--- config.mk ---
export PLATFORM = asap7
export DESIGN_NAME = pattern_scan_sched
export DESIGN_NICKNAME = d
export VERILOG_FILES = /design/src/rtl/pattern_scan_sched.sv
export SDC_FILE = /design/constraint.sdc
export NUM_CORES = 1
export LEC_CHECK = 0
export BUFFER_PORTS_ARGS = -buffer_cell BUFx2_ASAP7_75t_R
export CAP_MARGIN = 20
export CORE_MARGIN = 1.5
export CORE_UTILIZATION = 45
export CORNER = BC
export CTS_BUF_LIST = BUFx4_ASAP7_75t_R BUFx8_ASAP7_75t_R
export CTS_CLUSTER_DIAMETER = 25
export CTS_CLUSTER_SIZE = 16
export DETAILED_ROUTE_END_ITERATION = 16
export PLACE_DENSITY = 0.67
export SYNTH_ARGS = -nofsm -noshare
export SYNTH_HDL_FRONTEND = slang
export SYNTH_SLANG_ARGS = --single-unit
--- constraint.sdc ---
# times in ps, capacitances in fF
create_clock -name clk -period 445 [get_ports clk]
set_input_delay 22.25 -clock clk [delete_from_list [all_inputs] [get_ports clk]]
set_output_delay 22.25 -clock clk [all_outputs]
set_load 2 [all_outputs]
--- src/rtl/pattern_scan_sched.sv ---
// pattern_scan_sched
//   Time-shared serial pattern scanner. NCH serial channels share one match
//   engine. Each cycle at most one eligible channel (req & ch_en) is granted.
//   Its bit is shifted into that channel's private history, and a match
//   against the programmable PLEN-bit pattern is reported one cycle later.
//   Per-channel saturating hit counters can be read back through rd_sel/rd_cnt.
//
//   Build option: define STRICT_PRIO_EN to select fixed priority, where the
//   lowest index wins and there is no rotating pointer. The default build is
//   round-robin.
//
// Ports
//   clk          rising-edge clock
//   reset        asynchronous, active-high; clears all state
//   req          per-channel bit-available request
//   bit_in       per-channel serial bit, valid with req
//   ch_en        channel enable mask; disabled channels are never granted
//   cfg_we       loads cfg_pattern, clears contexts/counters, blocks grants
//   cfg_pattern  match pattern, MSB = oldest bit
//   gnt          one-hot combinational grant; bit consumed at the clock edge
//   det_valid    registered one-cycle match pulse
//   det_ch       channel of the match, valid with det_valid
//   rd_sel       counter readout select
//   rd_cnt       registered hit count of channel rd_sel
module pattern_scan_sched #(
  parameter int NCH   = 4,
  parameter int PLEN  = 4,
  parameter int CNT_W = 8,
  parameter int CH_W  = 2
) (
  input  logic             clk,
  input  logic             reset,
  input  logic [NCH-1:0]   req,
  input  logic [NCH-1:0]   bit_in,
  input  logic [NCH-1:0]   ch_en,
  input  logic             cfg_we,
  input  logic [PLEN-1:0]  cfg_pattern,
  output logic [NCH-1:0]   gnt,
  output logic             det_valid,
  output logic [CH_W-1:0]  det_ch,
  input  logic [CH_W-1:0]  rd_sel,
  output logic [CNT_W-1:0] rd_cnt
);

  localparam int FILL_W = $clog2(PLEN + 1);
  localparam logic [FILL_W-1:0] FILL_MAX = FILL_W'(PLEN);
  localparam logic [CNT_W-1:0]  CNT_MAX  = '1;

  logic [PLEN-1:0]   pattern_q, pattern_d;
  logic [PLEN-1:0]   hist_q [NCH];
  logic [PLEN-1:0]   hist_d [NCH];
  logic [FILL_W-1:0] fill_q [NCH];
  logic [FILL_W-1:0] fill_d [NCH];
  logic [CNT_W-1:0]  cnt_q  [NCH];
  logic [CNT_W-1:0]  cnt_d  [NCH];
  logic              det_valid_q, det_valid_d;
  logic [CH_W-1:0]   det_ch_q, det_ch_d;
  logic [CNT_W-1:0]  rd_cnt_q, rd_cnt_d;

  logic [NCH-1:0]    elig;
  logic              gnt_any;
  logic [CH_W-1:0]   gnt_sel;
  logic [PLEN-1:0]   hist_new;
  logic [FILL_W-1:0] fill_new;
  logic              match;

`ifndef STRICT_PRIO_EN
  logic [CH_W-1:0]   rr_ptr_q, rr_ptr_d;
  logic [CH_W:0]     rr_cand;
`endif

  assign elig = req & ch_en;

  // Grant selection. cfg_we and reset both suppress the grant so that a
  // requester holds its bit and retries on a later cycle.
`ifdef STRICT_PRIO_EN
  always_comb begin
    gnt_any = 1'b0;
    gnt_sel = '0;
    for (int i = NCH - 1; i >= 0; i--) begin
      if (elig[i]) begin
        gnt_any = 1'b1;
        gnt_sel = CH_W'(i);
      end
    end
    if (reset || cfg_we) gnt_any = 1'b0;
  end
`else
  // Search rr_ptr, rr_ptr+1, ... modulo NCH. The modulo is done with an
  // explicit compare so that a non-power-of-two NCH also works.
  always_comb begin
    gnt_any = 1'b0;
    gnt_sel = '0;
    rr_cand = '0;
    for (int i = 0; i < NCH; i++) begin
      rr_cand = {1'b0, rr_ptr_q} + (CH_W + 1)'(i);
      if (rr_cand >= (CH_W + 1)'(NCH)) rr_cand = rr_cand - (CH_W + 1)'(NCH);
      if (!gnt_any && elig[rr_cand[CH_W-1:0]]) begin
        gnt_any = 1'b1;
        gnt_sel = rr_cand[CH_W-1:0];
      end
    end
    if (reset || cfg_we) gnt_any = 1'b0;
  end
`endif

  assign gnt = gnt_any ? (NCH'(1) << gnt_sel) : '0;

  // Updated context of the granted channel. The match uses the new values,
  // so the bit accepted this cycle takes part in the comparison.
  assign hist_new = {hist_q[gnt_sel][PLEN-2:0], bit_in[gnt_sel]};
  assign fill_new = (fill_q[gnt_sel] == FILL_MAX) ? FILL_MAX : fill_q[gnt_sel] + 1'b1;
  assign match    = gnt_any && (hist_new == pattern_q) && (fill_new == FILL_MAX);

  always_comb begin
    pattern_d   = pattern_q;
    hist_d      = hist_q;
    fill_d      = fill_q;
    cnt_d       = cnt_q;
    det_valid_d = 1'b0;
    det_ch_d    = det_ch_q;
    // Readout samples the counter before any increment at the same edge.
    rd_cnt_d    = cnt_q[rd_sel];
`ifndef STRICT_PRIO_EN
    rr_ptr_d    = rr_ptr_q;
`endif
    if (cfg_we) begin
      pattern_d = cfg_pattern;
      for (int k = 0; k < NCH; k++) begin
        hist_d[k] = '0;
        fill_d[k] = '0;
        cnt_d[k]  = '0;
      end
`ifndef STRICT_PRIO_EN
      rr_ptr_d = '0;
`endif
    end else if (gnt_any) begin
      hist_d[gnt_sel] = hist_new;
      fill_d[gnt_sel] = fill_new;
`ifndef STRICT_PRIO_EN
      rr_ptr_d = (gnt_sel == CH_W'(NCH - 1)) ? '0 : gnt_sel + 1'b1;
`endif
      // History is kept after a match, so overlapping occurrences are found.
      if (match) begin
        det_valid_d = 1'b1;
        det_ch_d    = gnt_sel;
        if (cnt_q[gnt_sel] != CNT_MAX) cnt_d[gnt_sel] = cnt_q[gnt_sel] + 1'b1;
      end
    end
  end

  always_ff @(posedge clk or posedge reset) begin
    if (reset) begin
      pattern_q   <= '0;
      det_valid_q <= 1'b0;
      det_ch_q    <= '0;
      rd_cnt_q    <= '0;
`ifndef STRICT_PRIO_EN
      rr_ptr_q    <= '0;
`endif
      for (int k = 0; k < NCH; k++) begin
        hist_q[k] <= '0;
        fill_q[k] <= '0;
        cnt_q[k]  <= '0;
      end
    end else begin
      pattern_q   <= pattern_d;
      det_valid_q <= det_valid_d;
      det_ch_q    <= det_ch_d;
      rd_cnt_q    <= rd_cnt_d;
`ifndef STRICT_PRIO_EN
      rr_ptr_q    <= rr_ptr_d;
`endif
      for (int k = 0; k < NCH; k++) begin
        hist_q[k] <= hist_d[k];
        fill_q[k] <= fill_d[k];
        cnt_q[k]  <= cnt_d[k];
      end
    end
  end

  assign det_valid = det_valid_q;
  assign det_ch    = det_ch_q;
  assign rd_cnt    = rd_cnt_q;

endmodule
==> results of run 1 <==
-- sequential cells by signal, indices dropped and copies added, names as in the netlist --
| name | flops |
|---|---|
| rd_cnt | 8 |
| det_valid | 1 |
| det_ch | 2 |
| hist_q | 12 |
| rr_ptr_q | 2 |
| fill_q | 12 |
| pattern_q | 4 |
| cnt_q | 32 |
-- worst min path at each step --
stage              startpoint      endpoint  slack [ps]
2_1_floorplan  cfg_pattern[1]  pattern_q[1]          27
5_1_grt        cfg_pattern[1]  pattern_q[1]           6
4_1_cts                 reset   rr_ptr_q[0]           4
3_3_place_gp   cfg_pattern[1]  pattern_q[1]          38
3_5_place_dp   cfg_pattern[2]  pattern_q[2]          39
6_report       cfg_pattern[3]  pattern_q[3]           8
-- cells by family (layout without fill, tap and decap cells) --
kind of cell / Yosys count / after routing
and+or+nand+nor: 186 / 186
other: 1 / 73
DFF: 73 / 73
buffers and inverters: 85 / 116
AOI/OAI and AO/OA: 179 / 179
xor gates and xnor gates: 10 / 10
-- power breakdown --
part	internal [mW]	switching, mW
clock	0.0595	0.104
sequential	0.158	0.00790
combinational	0.0769	0.112
-- per-stage QoR --
stage / setup WS (ps) / std cells / util (%)
final: 51.1 / 731 / 51.6
after CTS: 57.8 / 729 / 51.3
after detailed placement: 60.4 / 704 / 49.8
after global routing: 40.4 / 731 / 51.6
after floorplan: 114 / 606 / -
after global placement: 66.6 / 704 / 49.8
-- layout by cell type, fill, tap and decap left out, drive strengths merged --
cell type,Yosys,routed
AO22,8,8
XOR2,4,4
NAND3,2,2
AND4,28,28
BUF,41,65
AO21,40,40
OR4,11,11
INV,44,50
OR3,14,14
OA21,34,34
AND3,10,10
TIEHI,1,73
OR2,21,21
OA211,14,14
DFFASRHQN,73,73
AO211,20,20
AND2,23,23
AO32,3,3
AND5,5,5
AOI211,7,7
AOI22,3,3
AOI21,4,4
NOR3,8,8
XNOR2,6,6
CKINVDC,0,1
OA31,5,5
NAND2,27,27
OR5,10,10
OAI21,41,41
NOR2,27,27
-- layer usage --
| layer | share of wire [%] | global-route usage, % |
|---|---|---|
| M2 | 37 | 18.0 |
| M4 | 10 | 2.56 |
| M5 | 3.6 | 2.56 |
| M3 | 49 | 16.4 |
| M7 | 0 | 0 |
| M6 | 0 | 0 |
-- cell type report --
type                            count  share of cell area [%]
Tie cell                           73                    3.78
Tap cell                           94                    3.25
Clock buffer                        9                    1.09
Multi-Input combinational cell    375                    50.5
Timing Repair Buffer               56                    5.30
Clock inverter                      7                    1.00
Sequential cell                    73                    32.8
Inverter                           44                    2.30
-- worst reg2reg max path: stages, from the launching register on --
cell	delay (ps)
DFFASRHQNx1	54
AND3x1	23
AO21x2	14
AOI211x1	57
BUFx3	45
AOI211x1	14
AO21x1	24
XOR2x2	25
OR5x1	32
BUFx3	36
OR5x1	49
OAI21x1	7
-- repair_timing --
action,CTS,global route
resized for setup,0,0
hold buffers,9,1
endpoints found under the hold margin,11,4
setup buffers,0,0
==> summary.txt, run 1 <==
status -> finished clean
global placement routability congestion -> 0.560
worst setup path startpoint -> rr_ptr_q[1]
fillers -> 847
drt wl/cell -> 2.29 um
Worst setup EP type -> flop
Final Cycle Share -> 88.5%
post-synthesis average cell area -> 0.141 um2
hold_ws -> 7.75 ps
diode count -> 0
antenna viol nets, final -> 0
Via-to-Cell Ratio -> 7.51
top_reg_cell synth -> DFFASRHQNx1
reg-to-reg startpoint -> rr_ptr_q[1]
top cells by area, synth -> DFFASRHQNx1 37%, OAI21x1 6.3%, AO211x2 6.2%, OA21x2 4.6%, AO21x1 4.5%
Finished Cell Area -> 84.4 um2
RSZ-0062 raised after global routing -> false
Rows -> 47
CP Max Fanout -> 32
Adder-Cell Fraction of Synth Area -> 0%
H-tree lvl count -> 3
worst hold path class -> in -> reg
Synth top cells by count -> 73 x DFFASRHQNx1, 44 x INVx1, 41 x OAI21x1
reg2reg path depth -> 11
most numerous cell in the Yosys netlist -> DFFASRHQNx1
Startpoint Class -> flop
Seq/Total Area, Yosys -> 36.6%
Synth Register Bits -> 73
Sequential Area -> 27.7 um2
largest net degree at the start of global routing -> 74
CTS tree -> done
crit path DAT -> 428 ps
Setup TNS -> 0 ps
Max-cap violations -> 0
YS warnings -> 1
DP Area -> 81.6 um2
Pwr Density -> 6130 nW/um2
# IOs -> 36
Post-Syn Instances -> 534
Yosys top cell area share -> 36.6%
crit-path leading delay family -> compound AO/OA/AOI/OAI gates
Starting Density -> 46.1%
Synth async-reset ratio -> 100%
DPL Wire Length -> 1150 um
share of cells above drive strength 1 -> 32.3%
Routed M4 length -> 171 um
post-synthesis compound-gate area fraction -> 30.1%
worst rel slew slack -> 61.5%
Syn-to-layout area delta -> 11.8%
CTS max path bufs -> 2
CP endpoint -> cnt_q[30]
crit-path cells -> AND3x1 -> AO21x2 -> AOI211x1 -> BUFx3 -> AOI211x1 -> AO21x1 -> XOR2x2 -> OR5x1 -> BUFx3 -> OR5x1 -> OAI21x1
Critical Path Max Stage Delay -> 56 ps
via count -> 5,491
Max stage delay cell, worst path -> AOI211x1
Levels on crit path -> 11
Worst R2R End -> cnt_q[30]
final WL -> 1670 um
core area -> 164 um2
Synth cell types -> 35
Total Power -> 517 uW
# setup viols final -> 0
hold path cells -> 4
Initial DRC Count -> 157
Slew Limit Fails -> 0
CTS root buf -> BUFx4
Worst-path clk slew -> 21 ps
Die H -> 16.0 um
Clk Latency, worst-skew pair -> 50 ps
Fmax -> 2.54 GHz
DIE AREA -> 254 um2
first-pass GRT wire length -> 2620 um
Worst Path Buf+Inv -> 2
Final min period -> 394 ps
Yosys top cell by area -> DFFASRHQNx1
M3 WL -> 828 um
Critical Path RT -> 479 ps
vias in the first global route -> 5,077
Layout Nets -> 653
M2 WL -> 613 um
synthesized cell area -> 75.5 um2
Fin. Hold Viols -> 0
post-synthesis xor/xnor area fraction -> 2.12%
drt drc -> 0
Num Clock Sinks -> 73
DR pass1 iterations -> 4
Reg2Reg Setup Slack -> 51 ps
post-route clock skew -> 4.46 ps
Setup CP Type -> reg -> reg
gr usage total -> 8.12%
Least-Margin Pin Slew -> 123 ps
Worst IR Drop VDD -> 2.24 mV
multi-input logic area -> 42.6 um2
largest family of logic cells by synthesized area -> compound AO/OA/AOI/OAI gates
port buffer count -> 35
simple-gate share of the synthesized area -> 24.3%
GRT Residual Overflow -> 0
static leakage -> 41.7 nW
Num CTS Buffers -> 9
Die X -> 16.0 um
No activity file was read; power rests on OpenSTA's default activity.
==> run 2, diff against run 1 <==
==> constraint.sdc (replaced) <==
# times in ps, capacitances in fF
create_clock -name clk -period 390 [get_ports clk]
set_input_delay 19.5 -clock clk [delete_from_list [all_inputs] [get_ports clk]]
set_output_delay 19.5 -clock clk [all_outputs]
set_load 2 [all_outputs]
==> run 2 against run 1 <==
Net effect: critical path depth is 1 lower; sequential share of layout area is 0.28 points lower; non-clock buffer count is 6 higher; count of clock-buffer cells in the layout is 1 higher.
==> summary.txt, run 2 (synthesis gave the netlist of run 1 again) <==
gr usage total -> 7.90% (was 8.12%)
M3 WL -> 802 um (was 828 um)
largest net degree at the start of global routing -> 74 (unchanged)
status -> finished clean (unchanged)
Critical Path RT -> 423 ps (was 479 ps)
# resized after CTS -> 0 (unchanged)
Starting Density -> 46.1% (unchanged)
core area -> 164 um2 (unchanged)
CTS root buf -> BUFx4 (unchanged)
share of cells above drive strength 1 -> 33.0% (was 32.3%)
vias in the first global route -> 4,938 (was 5,077)
biggest regs -> cnt_q x32, fill_q x12, hist_q x12 (unchanged)
drt drc -> 0 (unchanged)
static leakage -> 42.8 nW (was 41.7 nW)
most frequent cells in the layout -> 73 x DFFASRHQNx1, 73 x TIEHIx1, 47 x BUFx2 (was 73 x DFFASRHQNx1, 73 x TIEHIx1, 45 x BUFx2)
GRT Residual Overflow -> 0 (unchanged)
Final min period -> 375 ps (was 394 ps)
Max-cap violations -> 0 (unchanged)
Setup CP Type -> reg -> reg (unchanged)
Fin. Hold Viols -> 0 (unchanged)
CTS max path bufs -> 2 (unchanged)
Die H -> 16.0 um (unchanged)
Least-Margin Pin Slew -> 119 ps (was 123 ps)
hold_ws -> 6.38 ps (was 7.75 ps)
crit path DAT -> 408 ps (was 428 ps)
postcts setup bufs -> 0 (unchanged)
drt wl/cell -> 2.20 um (was 2.29 um)
reg2reg path depth -> 10 (was 11)
max reg flops -> 32 (unchanged)
worst rel slew slack -> 62.7% (was 61.5%)
Num CTS Buffers -> 9 (unchanged)
port buffer count -> 35 (unchanged)
M2 WL -> 636 um (was 613 um)
global placement routability congestion -> 0.596 (was 0.560)
Final Cycle Share -> 96.3% (was 88.5%)
Layout Nets -> 659 (was 653)
hold path cells -> 4 (unchanged)
# setup viols final -> 0 (unchanged)
CP Max Fanout -> 26 (was 32)
worst hold path class -> in -> reg (unchanged)
Total Power -> 589 uW (was 517 uW)
first-pass GRT wire length -> 2520 um (was 2620 um)
setup ws final -> 14.6 ps (was 51.1 ps)
Fmax -> 2.66 GHz (was 2.54 GHz)
hold_buf cts -> 9 (unchanged)
DPL Wire Length -> 1150 um (about the same)
Finished Cell Area -> 85.2 um2 (was 84.4 um2)
Syn-to-layout area delta -> 12.8% (was 11.8%)
DIE AREA -> 254 um2 (unchanged)
Num Clock Sinks -> 73 (unchanged)
final WL -> 1620 um (was 1670 um)
Worst setup EP type -> flop (unchanged)
via count -> 5,555 (was 5,491)
fillers -> 807 (was 847)
antenna viol nets, final -> 0 (unchanged)
diode count -> 0 (unchanged)
Placement Setup Slack -> 20.5 ps (was 60.4 ps)
Worst IR Drop VDD -> 2.10 mV (was 2.24 mV)
multi-input logic area -> 42.6 um2 (unchanged)
post-route clock skew -> 4.02 ps (was 4.46 ps)
Non-Filler Instances -> 737 (was 731)
Startpoint Class -> flop (unchanged)
DR pass1 iterations -> 4 (unchanged)
Slew Limit Fails -> 0 (unchanged)
H-tree lvl count -> 3 (unchanged)
Cells after DPL -> 707 (was 704)
Die X -> 16.0 um (unchanged)
Final Util -> 52.0% (was 51.6%)
DP Area -> 82.1 um2 (was 81.6 um2)
Clk Latency, worst-skew pair -> 49 ps (was 50 ps)
# IOs -> 36 (unchanged)
Reg with most FFs -> cnt_q (unchanged)
RSZ-0062 raised after global routing -> false (unchanged)
Rows -> 47 (unchanged)
Routed M4 length -> 139 um (was 171 um)
CTS tree -> done (unchanged)
Setup TNS -> 0 ps (unchanged)
Pwr Density -> 6910 nW/um2 (was 6130 nW/um2)
Via-to-Cell Ratio -> 7.54 (was 7.51)
Sequential Area -> 27.7 um2 (unchanged)
Initial DRC Count -> 150 (was 157)
Worst-path clk slew -> 19 ps (was 21 ps)
[run 2: final timing paths]
check / startpoint / endpoint / slack [ps]
hold / removal: cfg_pattern[0] / pattern_q[0] / 6
max in group asynchronous: reset / cnt_q[17] / 323
min in group asynchronous: reset / hist_q[5] / 11
setup / recovery: rr_ptr_q[0] / cnt_q[7] / 15
setup reg to reg: rr_ptr_q[0] / cnt_q[7] / 15
hold reg to reg: pattern_q[0] / pattern_q[0] / 47
[run 2: final cells by class]
class                      instances  share of cell area (%)
clock buffer                      10                    1.20
clock inverter                     6                   0.599
inverter                          44                    2.28
multi-input combinational        375                    50.1
sequential                        73                    32.5
tap                               94                    3.22
tie                               73                    3.75
timing repair buffer              62                    6.39
[run 2: report_power, final]
| group | switching (mW) | leakage [nW] | internal [mW] | total (mW) |
|---|---|---|---|---|
| logic | 0.127 | 34.2 | 0.0920 | 0.218 |
| registers | 0.00911 | 7.47 | 0.180 | 0.190 |
| clock network | 0.110 | 1.14 | 0.0705 | 0.180 |
| total | 0.246 | 42.8 | 0.343 | 0.589 |
[run 2: critical path, stage by stage (launching register included)]
cell	delay, ps
DFFASRHQNx1	56
AO32x1	26
AOI22x1	12
NAND3x1	50
AO211x2	37
AO22x1	24
XOR2x2	20
OR5x1	51
BUFx6f	30
OR5x1	36
OAI21x1	8
[run 2: metal layers]
metal,track usage [%],part of all wire [%],vias up
M6,0,0,0
M5,1.89,2.7,0
M7,0,0,-
M1,-,-,2052
M4,2.00,8.6,38
M2,18.6,39,3119
M3,16.0,49,346
